## config.mk

```make
export PLATFORM = asap7
export DESIGN_NAME = bus_transfer_controller_flat
export DESIGN_NICKNAME = d
export VERILOG_FILES = /design/src/rtl/bus_ctrl_pkg.sv /design/src/rtl/bus_transfer_controller_if.sv /design/src/rtl/bus_transfer_controller_rr_arbiter.sv /design/src/rtl/bus_transfer_controller.sv /design/src/flat_wrapper.sv
export SDC_FILE = /design/constraint.sdc
export NUM_CORES = 1
export LEC_CHECK = 0
export BUFFER_PORTS_ARGS = -buffer_cell BUFx2_ASAP7_75t_R
export CORE_MARGIN = 1
export CORE_UTILIZATION = 55
export CORNER = TC
export CTS_CLUSTER_DIAMETER = 10
export DETAILED_ROUTE_END_ITERATION = 8
export PLACE_DENSITY = 0.81
export SYNTH_ARGS = -nofsm -noshare
export SYNTH_HDL_FRONTEND = slang
export SYNTH_SLANG_ARGS = --single-unit
```

## constraint.sdc

```tcl
# times in ps, capacitances in fF
create_clock -name ctrl_clock -period 1000 [get_ports ctrl_clock]
set_clock_uncertainty 5 [all_clocks]
set_input_delay 200 -clock ctrl_clock [delete_from_list [all_inputs] [get_ports ctrl_clock]]
set_output_delay 200 -clock ctrl_clock [all_outputs]
set_load 1 [all_outputs]
```

## src/rtl/bus_ctrl_pkg.sv

```systemverilog
// Shared types, default sizes and decode helper for the bus transfer controller.
package bus_ctrl_pkg;

    localparam int unsigned DEF_N_REQ = 4;
    localparam int unsigned DEF_N_REG = 8;
    localparam int unsigned MAX_REG   = 16;

    typedef enum logic [2:0] {
        ST_IDLE,
        ST_DRIVE,
        ST_LATCH,
        ST_ERR,
        ST_TURN
    } state_e;

    function automatic logic [MAX_REG-1:0] onehot(input int unsigned idx);
        return MAX_REG'(1) << idx;
    endfunction

endpackage

```

## src/rtl/bus_transfer_controller_if.sv

```systemverilog
// Requester handshake and register-strobe bundle of the bus transfer controller.
interface bus_transfer_controller_if
    import bus_ctrl_pkg::*;
#(
    parameter int unsigned N_REQ = DEF_N_REQ,
    parameter int unsigned N_REG = DEF_N_REG,
    parameter int unsigned IDX_W = $clog2(N_REG)
);
    localparam int unsigned GID_W = $clog2(N_REQ);

    logic [N_REQ-1:0]       req_valid;
    logic [N_REQ*IDX_W-1:0] req_src;
    logic [N_REQ*IDX_W-1:0] req_dst;
    logic [N_REQ-1:0]       req_ack;
    logic [N_REQ-1:0]       req_err;
    logic [N_REG-1:0]       bus_output_en;
    logic [N_REG-1:0]       bus_input_en;
    logic                   busy;
    logic [GID_W-1:0]       grant_id;

    modport master (
        output req_valid, req_src, req_dst,
        input  req_ack, req_err, bus_output_en, bus_input_en, busy, grant_id
    );

    modport slave (
        input  req_valid, req_src, req_dst,
        output req_ack, req_err, bus_output_en, bus_input_en, busy, grant_id
    );

endinterface

```

## src/rtl/bus_transfer_controller_rr_arbiter.sv

```systemverilog
// Combinational round-robin search: first valid requester at or after ptr, with wrap.
module rr_arbiter #(
    parameter int unsigned N_REQ = 4,
    localparam int unsigned GID_W = $clog2(N_REQ)
) (
    input  logic [N_REQ-1:0] req,
    input  logic [GID_W-1:0] ptr,
    input  logic             en,
    output logic [GID_W-1:0] grant,
    output logic             any_valid,
    output logic [GID_W-1:0] next_ptr
);

    logic [GID_W-1:0] idx;
    logic             found;

    always_comb begin
        grant = '0;
        found = 1'b0;
        idx   = '0;
        for (int unsigned k = 0; k < N_REQ; k++) begin
            idx = GID_W'((32'(ptr) + k) % N_REQ);
            if (!found && req[idx]) begin
                found = 1'b1;
                grant = idx;
            end
        end
        any_valid = en && found;
        next_ptr  = GID_W'((32'(grant) + 1) % N_REQ);
    end

endmodule

```

## src/rtl/bus_transfer_controller.sv

```systemverilog
// Round-robin sequencer for register-to-register transfers on the shared tri-state bus.
module bus_transfer_controller
    import bus_ctrl_pkg::*;
#(
    parameter int unsigned N_REQ = DEF_N_REQ,
    parameter int unsigned N_REG = DEF_N_REG,
    parameter int unsigned IDX_W = $clog2(N_REG)
) (
    input  logic                    ctrl_clock,
    input  logic                    ctrl_reset,
    bus_transfer_controller_if.slave bus
);

    localparam int unsigned GID_W = $clog2(N_REQ);

    state_e           state_q, state_d;
    logic [GID_W-1:0] ptr_q, ptr_d;
    logic [GID_W-1:0] grant_q, grant_d;
    logic [IDX_W-1:0] src_q, src_d;
    logic [IDX_W-1:0] dst_q, dst_d;
    logic [N_REG-1:0] oe_q, oe_d;
    logic [N_REG-1:0] ie_q, ie_d;
    logic [N_REQ-1:0] ack_q, ack_d;
    logic [N_REQ-1:0] err_q, err_d;
    logic             busy_q, busy_d;

    logic             arb_en, arb_any;
    logic [GID_W-1:0] arb_grant, arb_next;
    logic [IDX_W-1:0] win_src, win_dst;
    logic             win_ok;

    assign arb_en = (state_q == ST_IDLE) || (state_q == ST_TURN);

    rr_arbiter #(.N_REQ(N_REQ)) u_arb (
        .req       (bus.req_valid),
        .ptr       (ptr_q),
        .en        (arb_en),
        .grant     (arb_grant),
        .any_valid (arb_any),
        .next_ptr  (arb_next)
    );

    always_comb begin
        win_src = bus.req_src[32'(arb_grant)*IDX_W +: IDX_W];
        win_dst = bus.req_dst[32'(arb_grant)*IDX_W +: IDX_W];
        win_ok  = (win_src != win_dst) && (32'(win_src) < N_REG) && (32'(win_dst) < N_REG);

        state_d = state_q;
        ptr_d   = ptr_q;
        grant_d = grant_q;
        src_d   = src_q;
        dst_d   = dst_q;
        case (state_q)
            ST_IDLE, ST_TURN: begin
                state_d = ST_IDLE;
                if (arb_any) begin
                    state_d = win_ok ? ST_DRIVE : ST_ERR;
                    ptr_d   = arb_next;
                    grant_d = arb_grant;
                    src_d   = win_src;
                    dst_d   = win_dst;
                end
            end
            ST_DRIVE: state_d = ST_LATCH;
            ST_LATCH: state_d = ST_TURN;
            ST_ERR:   state_d = ST_TURN;
            default:  state_d = ST_IDLE;
        endcase

        // Strobes are decoded from the upcoming state so every output leaves a flop.
        oe_d   = '0;
        ie_d   = '0;
        ack_d  = '0;
        err_d  = '0;
        busy_d = (state_d != ST_IDLE);
        case (state_d)
            ST_DRIVE: oe_d = N_REG'(onehot(32'(src_d)));
            ST_LATCH: begin
                oe_d  = N_REG'(onehot(32'(src_d)));
                ie_d  = N_REG'(onehot(32'(dst_d)));
                ack_d = N_REQ'(onehot(32'(grant_d)));
            end
            ST_ERR:   err_d = N_REQ'(onehot(32'(grant_d)));
            default:  ;
        endcase
    end

    always_ff @(posedge ctrl_clock or posedge ctrl_reset) begin
        if (ctrl_reset) begin
            state_q <= ST_IDLE;
            ptr_q   <= '0;
            grant_q <= '0;
            src_q   <= '0;
            dst_q   <= '0;
            oe_q    <= '0;
            ie_q    <= '0;
            ack_q   <= '0;
            err_q   <= '0;
            busy_q  <= 1'b0;
        end else begin
            state_q <= state_d;
            ptr_q   <= ptr_d;
            grant_q <= grant_d;
            src_q   <= src_d;
            dst_q   <= dst_d;
            oe_q    <= oe_d;
            ie_q    <= ie_d;
            ack_q   <= ack_d;
            err_q   <= err_d;
            busy_q  <= busy_d;
        end
    end

    assign bus.bus_output_en = oe_q;
    assign bus.bus_input_en  = ie_q;
    assign bus.req_ack       = ack_q;
    assign bus.req_err       = err_q;
    assign bus.busy          = busy_q;
    assign bus.grant_id      = grant_q;

endmodule

```

## src/flat_wrapper.sv

```systemverilog
// flat-port wrapper written by rule: the top's interface ports become plain ports
module bus_transfer_controller_flat import bus_ctrl_pkg::*;
#(
    parameter int unsigned N_REQ = DEF_N_REQ,
    parameter int unsigned N_REG = DEF_N_REG,
    parameter int unsigned IDX_W = $clog2(N_REG)
)
  (ctrl_clock, ctrl_reset, bus_req_valid, bus_req_src, bus_req_dst, bus_req_ack, bus_req_err, bus_bus_output_en, bus_bus_input_en, bus_busy, bus_grant_id);
  bus_transfer_controller_if #(.N_REQ(N_REQ), .N_REG(N_REG), .IDX_W(IDX_W)) bus_i ();
  input  logic ctrl_clock;
  input  logic ctrl_reset;
  input wire logic [$bits(bus_i.req_valid)-1:0] bus_req_valid;
  input wire logic [$bits(bus_i.req_src)-1:0] bus_req_src;
  input wire logic [$bits(bus_i.req_dst)-1:0] bus_req_dst;
  output wire logic [$bits(bus_i.req_ack)-1:0] bus_req_ack;
  output wire logic [$bits(bus_i.req_err)-1:0] bus_req_err;
  output wire logic [$bits(bus_i.bus_output_en)-1:0] bus_bus_output_en;
  output wire logic [$bits(bus_i.bus_input_en)-1:0] bus_bus_input_en;
  output wire logic [$bits(bus_i.busy)-1:0] bus_busy;
  output wire logic [$bits(bus_i.grant_id)-1:0] bus_grant_id;
  assign bus_i.req_valid = bus_req_valid;
  assign bus_i.req_src = bus_req_src;
  assign bus_i.req_dst = bus_req_dst;
  assign bus_req_ack = bus_i.req_ack;
  assign bus_req_err = bus_i.req_err;
  assign bus_bus_output_en = bus_i.bus_output_en;
  assign bus_bus_input_en = bus_i.bus_input_en;
  assign bus_busy = bus_i.busy;
  assign bus_grant_id = bus_i.grant_id;
  bus_transfer_controller #(.N_REQ(N_REQ), .N_REG(N_REG), .IDX_W(IDX_W)) u_core (.ctrl_clock(ctrl_clock), .ctrl_reset(ctrl_reset), .bus(bus_i));
endmodule
```

# [Word-level counts from Yosys, hierarchy flattened]
# Cells that the tools add are included.
[classes] n_eq_ne=8 shift=5 n_lt_le_gt_ge=4 n_reduce_logical=14 multipliers=1 mux=29 addsub=4
[ops] operator="12-bit by 5-bit variable part select with 3-bit output" count=2
[ops] operator="8-bit two-way mux" count=2
[ops] operator="1-bit by 3-bit << shifter with 8-bit output (first input constant)" count=2
[ops] operator="3-bit two-way mux" count=5
[ops] operator="2-bit two-way mux" count=7
[ops] operator="3-bit by 2-bit == test with 1-bit output (second input constant)" count=4
[ops] operator="2-bit by 3-bit < comparator with 1-bit output (second input constant)" count=4
[ops] operator="3-bit one-hot mux with 3 select lines" count=1
[ops] operator="1-bit binary-select mux with 2-bit select" count=4
[ops] operator="1-bit two-way mux" count=8
[ops] operator="4-bit two-way mux" count=2
[ops] operator="3-bit by 1-bit == test with 1-bit output (second input constant)" count=2
[ops] operator="2-bit OR reduction" count=3
[ops] operator="2-bit by 1-bit adder with 2-bit output (second input constant)" count=2
[ops] operator="2-bit adder (second input constant)" count=2
[ops] operator="1-bit logical AND" count=4
[ops] operator="2-bit by 2-bit multiplier with 4-bit output (second input constant)" count=1
[ops] operator="1-bit by 2-bit << shifter with 4-bit output (first input constant)" count=1
[ops] operator="3-bit == test (second input constant)" count=1
[ops] operator="1-bit zero test" count=3
[ops] operator="3-bit zero test" count=1
[ops] operator="3-bit inequality test" count=1
[ops] operator="3-bit nonzero test" count=1
[ops] operator="2-bit AND reduction" count=1
[ops] operator="1-bit logical OR" count=1
[word_totals] register_bits=38 word_cells=75

# [Longest topological paths before layout]
# Gate-level depths: netlist of the first run.
[logic_depth] ltp_word=21 depth_mapped=9

# [Hierarchy]
# A second synthesis of the first run with hierarchy kept.
[hier_totals] hier_cells=223 hier_area_um2=32.615
[by_module_without_submodules] module="bus_transfer_controller" area_each_um2=30.749 seq_area_each_um2=14.405 n_inst=1 cells_each=202
[by_module_without_submodules] module="rr_arbiter" area_each_um2=1.866 seq_area_each_um2=0.000 n_inst=1 cells_each=21

# [Least setup slack after synthesis of the first run]
# OpenSTA, ideal clock, no wires.
[synth_timing] path_type="input port to flip-flop" from="input port bus_req_valid[0]" to="register u_core.oe_q[2], in the netlist u_core.bus.bus_output_en[2]" t_arrival_ps=462.7 t_required_ps=975.4 slack_ps=512.7 stages=9 cell_sequence="AND3x1 > AO221x2 > OR3x2 > BUFx6f > AO211x2 > AND4x1 > OAI21x1 > BUFx4f > OA211x2"
[synth_between] elab_chain_len=21 elab_cells_between_ends=37
[synth_lines] element="start, declared" line_no="flat_wrapper.sv:12" text="input wire logic [$bits(bus_i.req_valid)-1:0] bus_req_valid;"
[synth_lines] element="1-bit binary-select mux with 2-bit select" line_no="bus_transfer_controller_rr_arbiter.sv:23" text="if (!found && req[idx]) begin"
[synth_lines] element="1-bit two-way mux (implied by the code)" line_no="bus_transfer_controller_rr_arbiter.sv:23"
[synth_lines] element="1-bit two-way mux" line_no="bus_transfer_controller_rr_arbiter.sv:23"
[synth_lines] element="1-bit zero test" line_no="bus_transfer_controller_rr_arbiter.sv:23"
[synth_lines] element="1-bit logical AND" line_no="bus_transfer_controller_rr_arbiter.sv:23"
[synth_lines] element="1-bit two-way mux" line_no="bus_transfer_controller_rr_arbiter.sv:23"
[synth_lines] element="1-bit zero test" line_no="bus_transfer_controller_rr_arbiter.sv:23"
[synth_lines] element="1-bit logical AND" line_no="bus_transfer_controller_rr_arbiter.sv:23"
[synth_lines] element="[... 6 more ...]"
[synth_lines] element="3-bit inequality test" line_no="bus_transfer_controller.sv:46" text="win_ok = (win_src != win_dst) && (32'(win_src) < N_REG) && (32'(win_dst) < N_REG);"
[synth_lines] element="2-bit two-way mux" line_no="bus_transfer_controller.sv:57" text="state_d = win_ok ? ST_DRIVE : ST_ERR;"
[synth_lines] element="3-bit two-way mux" line_no="bus_transfer_controller.sv:56" text="if (arb_any) begin"
[synth_lines] element="3-bit one-hot mux with 3 select lines" line_no="bus_transfer_controller.sv:53" text="case (state_q)"
[synth_lines] element="3-bit by 1-bit == test with 1-bit output or 3-bit by 2-bit == test with 1-bit output (tied branches)" line_no="bus_transfer_controller.sv:76" text="case (state_d)"
[synth_lines] element="2-bit OR reduction (no source line)"
[synth_lines] element="8-bit two-way mux (*)"
[synth_lines] element="via u_core.oe_d[2]" line_no="bus_transfer_controller.sv:21" text="logic [N_REG-1:0] oe_q, oe_d;"
[synth_lines] element="end signal, assigned" line_no="bus_transfer_controller.sv:95" text="oe_q <= '0;"
[synth_lines] element="end signal, assigned" line_no="bus_transfer_controller.sv:106" text="oe_q <= oe_d;"
[synth_lines] element="end, declared" line_no="bus_transfer_controller.sv:21"
# Mark *: on every way through the listed nets, which the timed path passes. The rest lies on a longest branch. The select of a mux whose other input is x is not followed.
# A chain may end at the register's enable or synchronous reset.

# [Worst setup path in the final report of the first run]
[layout_timing] from="input port bus_req_valid[1]" to="register u_core.ack_q[2], in the netlist u_core.bus.req_ack[2]"
[layout_between] elab_cells_between_ends=35
[layout_lines] element="1-bit binary-select mux with 2-bit select" line_no="bus_transfer_controller_rr_arbiter.sv:23"
[layout_lines] element="1-bit two-way mux (implied by the code)" line_no="bus_transfer_controller_rr_arbiter.sv:23"
[layout_lines] element="1-bit two-way mux" line_no="bus_transfer_controller_rr_arbiter.sv:23"
[layout_lines] element="1-bit zero test" line_no="bus_transfer_controller_rr_arbiter.sv:23"
[layout_lines] element="1-bit logical AND" line_no="bus_transfer_controller_rr_arbiter.sv:23"
[layout_lines] element="1-bit two-way mux" line_no="bus_transfer_controller_rr_arbiter.sv:23"
[layout_lines] element="1-bit zero test" line_no="bus_transfer_controller_rr_arbiter.sv:23"
[layout_lines] element="1-bit logical AND" line_no="bus_transfer_controller_rr_arbiter.sv:23"
[layout_lines] element="[... 3 more ...]"
[layout_lines] element="1-bit two-way mux" line_no="bus_transfer_controller_rr_arbiter.sv:23"
[layout_lines] element="1-bit logical AND" line_no="bus_transfer_controller_rr_arbiter.sv:28" text="any_valid = en && found;"
[layout_lines] element="2-bit two-way mux (*)" line_no="bus_transfer_controller.sv:56"
[layout_lines] element="2-bit two-way mux (*)" line_no="bus_transfer_controller.sv:53"
[layout_lines] element="via u_core.grant_d[1]" line_no="bus_transfer_controller.sv:18" text="logic [GID_W-1:0] grant_q, grant_d;"
[layout_lines] element="1-bit by 2-bit << shifter with 4-bit output (*)" line_no="bus_ctrl_pkg.sv:17" text="return MAX_REG'(1) << idx;"
[layout_lines] element="4-bit two-way mux (*)" line_no="bus_transfer_controller.sv:76"
[layout_lines] element="via u_core.ack_d[2]" line_no="bus_transfer_controller.sv:23" text="logic [N_REQ-1:0] ack_q, ack_d;"
[layout_lines] element="end signal, assigned" line_no="bus_transfer_controller.sv:108" text="ack_q <= ack_d;"
[layout_lines] element="end, declared" line_no="bus_transfer_controller.sv:23"
# Marks and branches as above.

==> results by group, run 1 <==
Status
  – Status: completed

Final layout
  – Number of nets in the layout: 339
  – Inserted Diodes: 0
  – Fill cell count: 335
  – Synth-to-layout area growth: 21.9%
  – Share of layout cells above drive strength 1: 38.4%

CTS
  – CTS Buffer Depth: 2
  – CTS buffer count: 5
  – Worst-Skew Late Latency: 53 ps
  – Quantity of gates resized following cts: 0
  – Hold buffer count at CTS: 0
  – CTS tree: built
  – Clock-pin slew on the worst setup and hold paths: 35 ps
  – H-tree depth: 2
  – Post-CTS Setup Inserts: 0
  – Root Buffer: BUFx2
  – CTS Sinks: 38

Timing
  – Worst-Margin Slew: 163 ps
  – Normalized max-slew margin: 49.1%
  – Max Slew Vio Count: 0
  – Highest clock rate: 1.84 GHz
  – Total negative slack: 0 ps
  – Final setup viols: 0
  – Hold Slack: 63.2 ps
  – RSZ-0062 raised after global routing: false
  – Period Utilization, post-route: 54.5%
  – Min Tclk post-route: 545 ps
  – Final Hold Viols: 0

Flow run
  – Max_cap viols: 0

Routing
  – DRT Wirelength: 537 um
  – 1st-iter DRT viols: 57
  – Avg WL per Cell: 1.47 um
  – Residual DRC: 0
  – Routed wire length on M3: 262 um
  – DR WL M4: 58 um
  – Via count: 2241
  – Remaining antenna violation count: 0
  – Via-per-instance ratio: 6.12
  – M2 WL: 200 um
  – First-pass detailed-route iteration total: 4

Synth
  – Synth area leaders: DFFASRHQNx1 43%, OA211x2 8.1%, INVx1 5.3%, AO211x2 4.9%, AND3x1 4.0%
  – Main synth FF type: DFFASRHQNx1
  – Top-area cell type share of the netlist area: 43.5%
  – Ys async rst share: 100%
  – Sequential-to-total area share from yosys stat: 43.5%
  – Synthesized area: 33.1 um^2
  – Unique masters post-synth: 38
  – Mapped Cells: 219
  – Warnings from Yosys: 1
  – Post-synthesis register bit count: 38
  – Post-synth top area cell: DFFASRHQNx1
  – Mean area per synthesized cell: 0.151 um^2

GRT
  – GR Overflow Total: 0
  – GR Util All Layers: 7.33%
  – First-pass GRT wire length: 934 um
  – Largest net degree at the start of global routing: 39
  – Vias in the first global route: 2104

Place
  – GPL Wtd Cong: 0.526
  – IO buf count: 56
  – Detailed Place HPWL: 429 um

Critical path
  – Crit path DAT: 574 ps
  – Crit Path Category: in2reg
  – Critical Path Fanout Max: 20
  – Reg2Reg Depth: 6
  – CP Launch Type: input pin
  – Critical Path Sink Type: register
  – Launch point of the worst path: bus_req_valid[1]
  – Worst r2r src: u_core.state_q[1]
  – Critical Path RT: 1029 ps
  – Critical Path Sink: u_core.bus.req_ack[2]
  – R2r endpoint: u_core.bus.req_ack[2]
  – Worst R2R Setup Slack: 573 ps

Floorplanning
  – Die W: 9.76 um
  – Core area: 58.4 um^2
  – Die Y: 9.76 um
  – Initial Util: 56.7%
  – Row count: 28
  – Ports: 57
  – Die area: 95.3 um^2

Power and ir drop
  – Lkg Pwr: 0.0249 uW
  – Cell Pwr Density: 5870 mW/mm^2
  – Peak VDD IR: 0.00121 V

Worst hold path
  – Worst Hold Class: reg2reg
## layout by cell type (no fill, tap or decap), drive strengths merged
cell type / Yosys / final
OR2: 3 / 3
AOI211: 6 / 6
NAND3: 1 / 1
TIEHI: 1 / 38
OAI21: 3 / 3
OA22: 1 / 1
NAND2: 5 / 5
AOI22: 1 / 1
AOI21: 3 / 3
AOI221: 1 / 1
AO211: 7 / 7
OA21: 2 / 2
AND4: 4 / 4
OR4: 3 / 3
DFFASRHQN: 38 / 38
AND2: 6 / 6
AO21: 9 / 9
AO31: 3 / 3
OA211: 23 / 23
XNOR2: 1 / 1
AND5: 2 / 2
INV: 41 / 42
NOR2: 5 / 5
OAI22: 2 / 2
OR3: 8 / 8
BUF: 11 / 64
OA31: 3 / 3
AND3: 15 / 15
AO221: 2 / 2
NOR3: 7 / 7
AO22: 2 / 2
## state kept, by name, indices dropped and copies added (netlist names)
register                  count
u_core.bus.bus_input_en       8
u_core.bus.bus_output_en      8
u_core.bus.req_ack            4
u_core.bus.req_err            4
u_core.dst_q                  3
u_core.src_q                  3
u_core.state_q                3
u_core.bus.grant_id           2
u_core.ptr_q                  2
u_core.bus.busy               1
## critical path: stages
cell     delay (ps)
BUFx2            24
OR4x1            42
NAND3x1          62
INVx1            96
AND2x2           50
AO21x1           35
INVx2            20
AND5x1           43
## cells in the mapped netlist, types with 6 or more instances
| library cell | count |
|---|---|
| BUFx2 | 8 |
| AND3x1 | 15 |
| NOR3x1 | 7 |
| OA211x2 | 23 |
| DFFASRHQNx1 | 38 |
| AO21x1 | 9 |
| OR3x1 | 7 |
| INVx1 | 40 |
| AND2x2 | 6 |
| AO211x2 | 7 |
| AOI211x1 | 6 |
## how the worst min path moves through the flow
stage / startpoint / to / slack, ps / depth (start not counted)
floorplan: u_core.dst_q[2] / u_core.dst_q[2] / 61 / 1
global placement: u_core.dst_q[2] / u_core.dst_q[2] / 65 / 1
detailed placement: u_core.src_q[0] / u_core.src_q[0] / 65 / 2
CTS: u_core.dst_q[2] / u_core.dst_q[2] / 63 / 1
global route: u_core.dst_q[2] / u_core.dst_q[2] / 67 / 1
finish: u_core.dst_q[2] / u_core.dst_q[2] / 63 / 1
## area by class of cell
type,count,area (um^2),share of cell area (%)
tie cells,38,1.66,4.12
flip-flops and latches,38,14.4,35.7
inverters,41,1.81,4.48
multi-input cells,128,15.9,39.3
well taps,56,1.63,4.04
repair buffers,57,4.17,10.3
clock inverters,1,0.0875,0.217
clock buffers,7,0.744,1.84
## per-layer routing
metal	up-vias	GRT usage [%]	part of all wire, %
M2	1151	16.0	37
M4	24	3.29	11
M3	148	14.3	49
M6	0	0	0
M1	918	-	-
M5	0	2.42	2.8
M7	-	0	0
## cells by family after synthesis
| kind of cell | share of synthesized area (%) |
|---|---|
| buffers and inverters | 8.45 |
| other | 0.132 |
| xor gates and xnor gates | 0.484 |
| AOI/OAI and AO/OA | 29.5 |
| and+or+nand+nor | 17.9 |
| DFF | 43.5 |
## power breakdown
| part | internal, uW | switching [uW] |
|---|---|---|
| clock | 13.1 | 14.6 |
| combinational | 60.2 | 79.7 |
| sequential | 59.1 | 10.4 |
## stage by stage
stage          setup WS, ps  cell area [um^2]  instances  power, uW  utilization [%]
5_1_grt                 442              40.4        366        248             69.2
4_1_cts                 457              40.4        366        238             69.2
3_5_place_dp            397              39.6        358        211             67.8
2_1_floorplan           513              34.7        256        195                -
3_3_place_gp            400              39.6        358        210             67.8
6_report                455              40.4        366        237             69.2
Note: power is estimated with default switching activity, not from simulation.
==> run 2: changes to the inputs <==
==> constraint.sdc (replaced) <==
# times in ps, capacitances in fF
create_clock -name ctrl_clock -period 554 [get_ports ctrl_clock]
set_clock_uncertainty 5 [all_clocks]
set_input_delay 110.8 -clock ctrl_clock [delete_from_list [all_inputs] [get_ports ctrl_clock]]
set_output_delay 110.8 -clock ctrl_clock [all_outputs]
set_load 1 [all_outputs]
==> run 2 against run 1 <==
Combinational power up 83%. Register-to-register slack worse by 430 ps. Cell area down 0.11%. Sequential power up 80%. Critical path depth down 1. Largest power group unchanged. Highest routed layer unchanged.
==> results by group, run 2 (synthesis results as in run 1) <==
Status
  – Status: completed

Critical path
  – Crit Path Category: reg2reg
  – Worst R2R Setup Slack: 140 ps (-432 ps)
  – Critical Path Sink Type: register
  – Critical Path Fanout Max: 14 (-30%)
  – Critical Path RT: 582 ps (-447 ps)
  – CP Launch Type: register
  – Crit path DAT: 442 ps (-132 ps)

Timing
  – Final Hold Viols: 0 (unchanged)
  – Max Slew Vio Count: 0 (unchanged)
  – Setup ws final: 140 ps (-315 ps)
  – Normalized max-slew margin: 64.9% (+16 points)
  – Min Tclk post-route: 414 ps
  – Final setup viols: 0 (unchanged)
  – Hold Slack: 64.3 ps (+1.08 ps)
  – Worst-Margin Slew: 112 ps (-50.6 ps)
  – Total negative slack: 0 ps (unchanged)
  – Period Utilization, post-route: 74.6%
  – Highest clock rate: 2.42 GHz
  – RSZ-0062 raised after global routing: false

GRT
  – GR Overflow Total: 0 (unchanged)
  – First-pass GRT wire length: 926 um (-0.86%)
  – GR Util All Layers: 7.28% (-0.052 points)
  – Largest net degree at the start of global routing: 39 (unchanged)
  – Vias in the first global route: 2044 (-2.9%)

Final layout
  – Share of layout cells above drive strength 1: 38.6% (+0.20 points)
  – Synth-to-layout area growth: 21.8%
  – Design area: 40.3 um^2 (-0.11%)
  – Number of nets in the layout: 341 (+0.59%)
  – Most frequent cells in the layout: 61 x BUFx2, 40 x INVx1, 38 x DFFASRHQNx1, 38 x TIEHIx1, 23 x OA211x2
  – Inserted Diodes: 0 (unchanged)
  – Most common library cell in the layout ignoring fill and taps: BUFx2

Floorplanning
  – Core area: 58.4 um^2 (unchanged)
  – Initial Util: 56.7% (unchanged)
  – Ports: 57 (unchanged)
  – Die W: 9.76 um (unchanged)
  – Die Y: 9.76 um (unchanged)
  – Die area: 95.3 um^2 (unchanged)
  – Row count: 28 (unchanged)

Routing
  – Via count: 2220 (-0.94%)
  – Residual DRC: 0 (unchanged)
  – DRT Wirelength: 537 um (unchanged)
  – Via-per-instance ratio: 6.05 (-1.2%)
  – Avg WL per Cell: 1.46 um (-0.27%)
  – First-pass detailed-route iteration total: 2 (-2)
  – Remaining antenna violation count: 0 (unchanged)
  – 1st-iter DRT viols: 74 (+30%)

Power and ir drop
  – Cell Pwr Density: 10500 mW/mm^2 (+78%)
  – Peak VDD IR: 0.00241 V (+99%)
  – PnR Total Power: 422 uW (+78%)
  – Lkg Pwr: 0.0248 uW (-0.49%)

CTS
  – CTS Sinks: 38 (unchanged)
  – Hold buffer count at CTS: 0 (unchanged)
  – CTS buffer count: 5 (unchanged)
  – Worst-Skew Late Latency: 52 ps (-2 ps)
  – H-tree depth: 2 (unchanged)
  – Clock-pin slew on the worst setup and hold paths: 33 ps (-2 ps)
  – Quantity of gates resized following cts: 0 (unchanged)
  – Post-CTS Setup Inserts: 0 (unchanged)
  – Root Buffer: BUFx2
  – CTS tree: built
  – CTS Buffer Depth: 2 (unchanged)

Flow run
  – Max_cap viols: 0 (unchanged)

Place
  – IO buf count: 56 (unchanged)
  – Detailed Place HPWL: 441 um (+2.6%)
  – GPL Wtd Cong: 0.510 (-3.0%)
  – Cell Area, Placed: 39.7 um^2 (+0.44%)
  – Dpl ws: 97.5 ps (-299 ps)

Worst hold path
  – Worst Hold Class: reg2reg
-- run 2: cell count changes in the layout (fill, tap and decap cells not counted), sizes merged --
cell  before  now
BUF       64   65
-- run 2: path summary, 6_finish.rpt --
| check | startpoint | depth (start not counted) | endpoint |
|---|---|---|---|
| max | u_core.ptr_q[0] | 7 | u_core.bus.bus_output_en[6] |
| min | u_core.dst_q[2] | 1 | u_core.dst_q[2] |
| max reg2reg | u_core.ptr_q[0] | 7 | u_core.bus.bus_output_en[6] |
| min reg2reg | u_core.dst_q[2] | 1 | u_core.dst_q[2] |
| max in group asynchronous | ctrl_reset | 3 | u_core.dst_q[1] |
| min in group asynchronous | ctrl_reset | 3 | u_core.bus.req_err[0] |
-- run 2: critical path, cell delays in order, from the launching register on --
cell,delay [ps]
DFFASRHQNx1,88
AND3x1,27
AO221x2,44
OR3x2,63
AO211x2,41
AND4x1,23
OAI21x1,53
OA211x2,46
-- run 2: metrics by stage --
stage	instances	utilization [%]
floorplan	256	-
global placement	360	68.1
detailed placement	360	68.1
CTS	367	69.1
global route	367	69.1
finish	367	69.1
-- run 2: layout make-up --
type,instances,area [um^2]
tap,56,1.63
multi-input combinational,128,15.9
clock inverter,1,0.0729
tie,38,1.66
inverter,41,1.81
clock buffer,6,0.539
sequential,38,14.4
fill,335,18.0
timing repair buffer,59,4.34
-- run 2: routing by layer --
layer | GRT usage, % | wire, um | up-vias
M3 | 13.6 | 255 | 135
M2 | 16.6 | 208 | 1145
M4 | 3.42 | 58 | 19
M7 | 0 | 0 | -
M1 | - | - | 921
M5 | 2.24 | 15 | 0
M6 | 0 | 0 | 0
-- run 2: power by group --
part           total [uW]  switching, uW  internal, uW
sequential            125           18.2           107
clock                40.7           24.7          16.0
combinational         256            145           111
total                 422            188           234
==> run 3: changes to the inputs <==
--- a/config.mk
+++ b/config.mk
@@ -5,13 +5,14 @@
 export SDC_FILE = /design/constraint.sdc
 export NUM_CORES = 1
 export LEC_CHECK = 0
+export ABC_AREA = 1
 export BUFFER_PORTS_ARGS = -buffer_cell BUFx2_ASAP7_75t_R
 export CORE_MARGIN = 1
 export CORE_UTILIZATION = 55
 export CORNER = TC
 export CTS_CLUSTER_DIAMETER = 10
 export DETAILED_ROUTE_END_ITERATION = 8
-export PLACE_DENSITY = 0.81
+export PLACE_DENSITY = 0.8
 export SYNTH_ARGS = -nofsm -noshare
 export SYNTH_HDL_FRONTEND = slang
 export SYNTH_SLANG_ARGS = --single-unit
==> constraint.sdc (replaced) <==
# times in ps, capacitances in fF
create_clock -name ctrl_clock -period 420 [get_ports ctrl_clock]
set_clock_uncertainty 5 [all_clocks]
set_input_delay 84 -clock ctrl_clock [delete_from_list [all_inputs] [get_ports ctrl_clock]]
set_output_delay 84 -clock ctrl_clock [all_outputs]
set_load 1 [all_outputs]
==> run 3 against run 2 <==
The flow now finishes with violations (negative setup slack). Critical path depth is 9 higher. Cell area is 30% higher. Core utilization is 4.1 points higher. Global-route usage is 0.59 points higher. Synthesized cell count is 47% higher. Worst hold slack worse by 8.3 ps. Largest cell class unchanged.
==> results by group, run 3 <==
Critical path
  – CP Launch Type: register
  – Crit Path Category: reg2reg
  – Critical Path Fanout Max: 8 (-6)
  – Crit path DAT: 463 ps (+21 ps)
  – Family with the most delay on the worst path: buffers and inverters
  – Critical Path RT: 449 ps (-133 ps)
  – CP max stage delay: 69 ps (-19 ps)
  – Most used cell, CP: OAI21x1
  – Buf/Inv on CP: 4 (+4)
  – CP cell instances: BUFx3 -> XNOR2x2 -> OAI21x1 -> NAND2x2 -> NAND3x2 -> OAI21x1 -> BUFx3 -> BUFx6f -> NAND2x1 -> AOI21x1 -> NOR2x1 -> NOR2x1 -> OAI21x1 -> OAI21x1 -> BUFx6f -> NOR2x1
  – Critical Path Sink Type: register
  – CP max-delay cell: DFFASRHQNx1

Timing
  – Period Utilization, post-route: 103% (+29 points)
  – Final Hold Viols: 0 (unchanged)
  – Min Tclk post-route: 434 ps (+20.5 ps)
  – Normalized max-slew margin: 43.0% (-22 points)
  – Setup ws final: -14.0 ps (-154 ps)
  – Max Slew Vio Count: 0 (unchanged)
  – Highest clock rate: 2.30 GHz (-4.7%)
  – Worst-Margin Slew: 182 ps (+70.2 ps)
  – Final setup viols: 21 (+21)
  – RSZ-0062 raised after global routing: true

Floorplanning
  – Die Y: 10.6 um (+8.5%)
  – Core area: 71.4 um^2 (+22%)
  – Initial Util: 56.8% (+0.096 points)
  – Die area: 112 um^2 (+18%)
  – Ports: 57 (unchanged)
  – Die W: 10.6 um (+8.5%)
  – Row count: 31 (+11%)

Routing
  – Via count: 2829 (+27%)
  – Avg WL per Cell: 1.31 um (-11%)
  – DRT Wirelength: 676 um (+26%)
  – Via-per-instance ratio: 5.46 (-9.7%)
  – First-pass detailed-route iteration total: 3 (+1)
  – 1st-iter DRT viols: 81 (+9.5%)
  – Remaining antenna violation count: 0 (unchanged)
  – Residual DRC: 0 (unchanged)

Synth
  – Post-synthesis register bit count: 38 (unchanged)
  – Adder-cell share of the synthesized area: 0% (unchanged)
  – Mean area per synthesized cell: 0.126 um^2 (-17%)
  – Xor and xnor area share after synthesis: 0.790% (+0.31 points)
  – Synth area leaders: DFFASRHQNx1 35%, NOR2x1 13%, NAND2x1 8.6%, OAI21x1 7.2%, INVx1 6.9%
  – Sequential-to-total area share from yosys stat: 35.5% (-8.0 points)
  – Unique masters post-synth: 26 (-32%)
  – Complex-gate fraction of the synthesized area: 15.6% (-14 points)
  – Main synth FF type: DFFASRHQNx1
  – Synthesized area: 40.6 um^2 (+23%)
  – Largest family of logic cells by synthesized area: simple AND/OR/NAND/NOR gates
  – Post-synth top area cell: DFFASRHQNx1
  – Warnings from Yosys: 1 (unchanged)
  – Count leader, synth: INVx1
  – Post-synthesis simple-gate area fraction: 35.7% (+18 points)
  – Top cells by count, synth: 64 x INVx1, 59 x NOR2x1, 40 x NAND2x1
  – Ys async rst share: 100% (unchanged)
  – Mapped Cells: 322 (+47%)
  – Top-area cell type share of the netlist area: 35.5% (-8.0 points)

Place
  – Detailed Place HPWL: 557 um (+26%)
  – GPL Wtd Cong: 0.546 (+6.9%)
  – Dpl ws: -24.6 ps (-122 ps)
  – IO buf count: 56 (unchanged)

GRT
  – GR Util All Layers: 7.87% (+0.59 points)
  – Largest net degree at the start of global routing: 23 (-41%)
  – GR Overflow Total: 0 (unchanged)
  – Vias in the first global route: 2840 (+39%)
  – First-pass GRT wire length: 1150 um (+24%)

CTS
  – Clock-pin slew on the worst setup and hold paths: 34 ps (about the same)
  – CTS tree: built
  – Root Buffer: BUFx2
  – CTS Sinks: 38 (unchanged)
  – Hold buffer count at CTS: 0 (unchanged)
  – H-tree depth: 2 (unchanged)
  – CTS buffer count: 5 (unchanged)
  – Worst-Skew Late Latency: 52 ps (about the same)
  – CTS Buffer Depth: 2 (unchanged)

Final layout
  – Synth-to-layout area growth: 28.8%
  – Share of layout cells above drive strength 1: 32.2% (-6.3 points)
  – Inserted Diodes: 0 (unchanged)
  – Most frequent cells in the layout: 61 x INVx1, 61 x BUFx2, 58 x NOR2x1
  – Number of nets in the layout: 486 (+43%)

Flow run
  – Max_cap viols: 0 (unchanged)

Worst hold path
  – Worst Hold Class: reg2reg

Status
  – Status: finished with violations
  – Failing checks: negative setup slack
## run 3: cell count changes in the layout (fill, tap and decap cells not counted), sizes merged, moves of 5 or more
cell / delta
AND3: -14
NAND2: +37
OAI21: +22
INV: +24
AO211: -7
NOR2: +59
AOI211: -6
AOI21: +20
BUF: +49
OR3: -5
NAND3: +14
OA211: -23
## run 3: worst paths after layout
path / start / endpoint / slack [ps] / depth (start not counted)
worst max-delay path: u_core.ptr_q[0] / u_core.bus.bus_output_en[7] / -14 / 16
worst min-delay path: u_core.state_q[1] / u_core.state_q[2] / 56 / 1
worst max register to register: u_core.ptr_q[0] / u_core.bus.bus_output_en[7] / -14 / 16
worst min register to register: u_core.state_q[1] / u_core.state_q[2] / 56 / 1
max in group asynchronous: ctrl_reset / u_core.bus.req_ack[0] / 243 / 3
min in group asynchronous: ctrl_reset / u_core.bus.bus_output_en[1] / 68 / 2
## run 3: cell families after synthesis
kind of cell           after synthesis
AND/OR/NAND/NOR                    142
buffers and inverters               83
AO/OA/AOI/OAI                       56
flip-flops                          38
XOR/XNOR                             2
other                                1
## run 3: area by class of cell
class,count,area (um^2)
Timing Repair Buffer,108,9.33
Tie cell,38,1.66
Tap cell,62,1.81
Inverter,65,2.96
Clock inverter,1,0.0729
Clock buffer,6,0.539
Sequential cell,38,14.4
Fill cell,373,19.1
Multi-Input combinational cell,200,21.5
## run 3: timing repair
item                       CTS  global route
gates cloned                 1             1
resized for setup           12             4
pin swaps                    3            11
setup buffers                6             7
setup endpoints to repair   17            21
## run 3: routing by layer
| layer | track usage [%] | part of all wire [%] | wire length (um) |
|---|---|---|---|
| M7 | 0 | 0 | 0 |
| M2 | 15.8 | 34 | 228 |
| M5 | 3.06 | 4.3 | 29 |
| M4 | 2.50 | 8.7 | 59 |
| M3 | 16.8 | 53 | 359 |
| M6 | 0 | 0 | 0 |
## run 3: through the flow
stage	util [%]	hold WS, ps	area [um^2]	std cells	setup TNS, ps
2_1_floorplan	-	52.7	42.3	359	-196
3_3_place_gp	69.7	59.5	49.7	496	-220
3_5_place_dp	69.7	60.3	49.7	496	-350
4_1_cts	72.0	54.8	51.4	510	-61.0
5_1_grt	73.2	57.0	52.3	518	-509
6_report	73.2	55.9	52.3	518	-191
Power of run 3 is left out: the tool's default activity adds up to more than one toggle a clock period on the data nets, which glitch-free logic cannot reach.
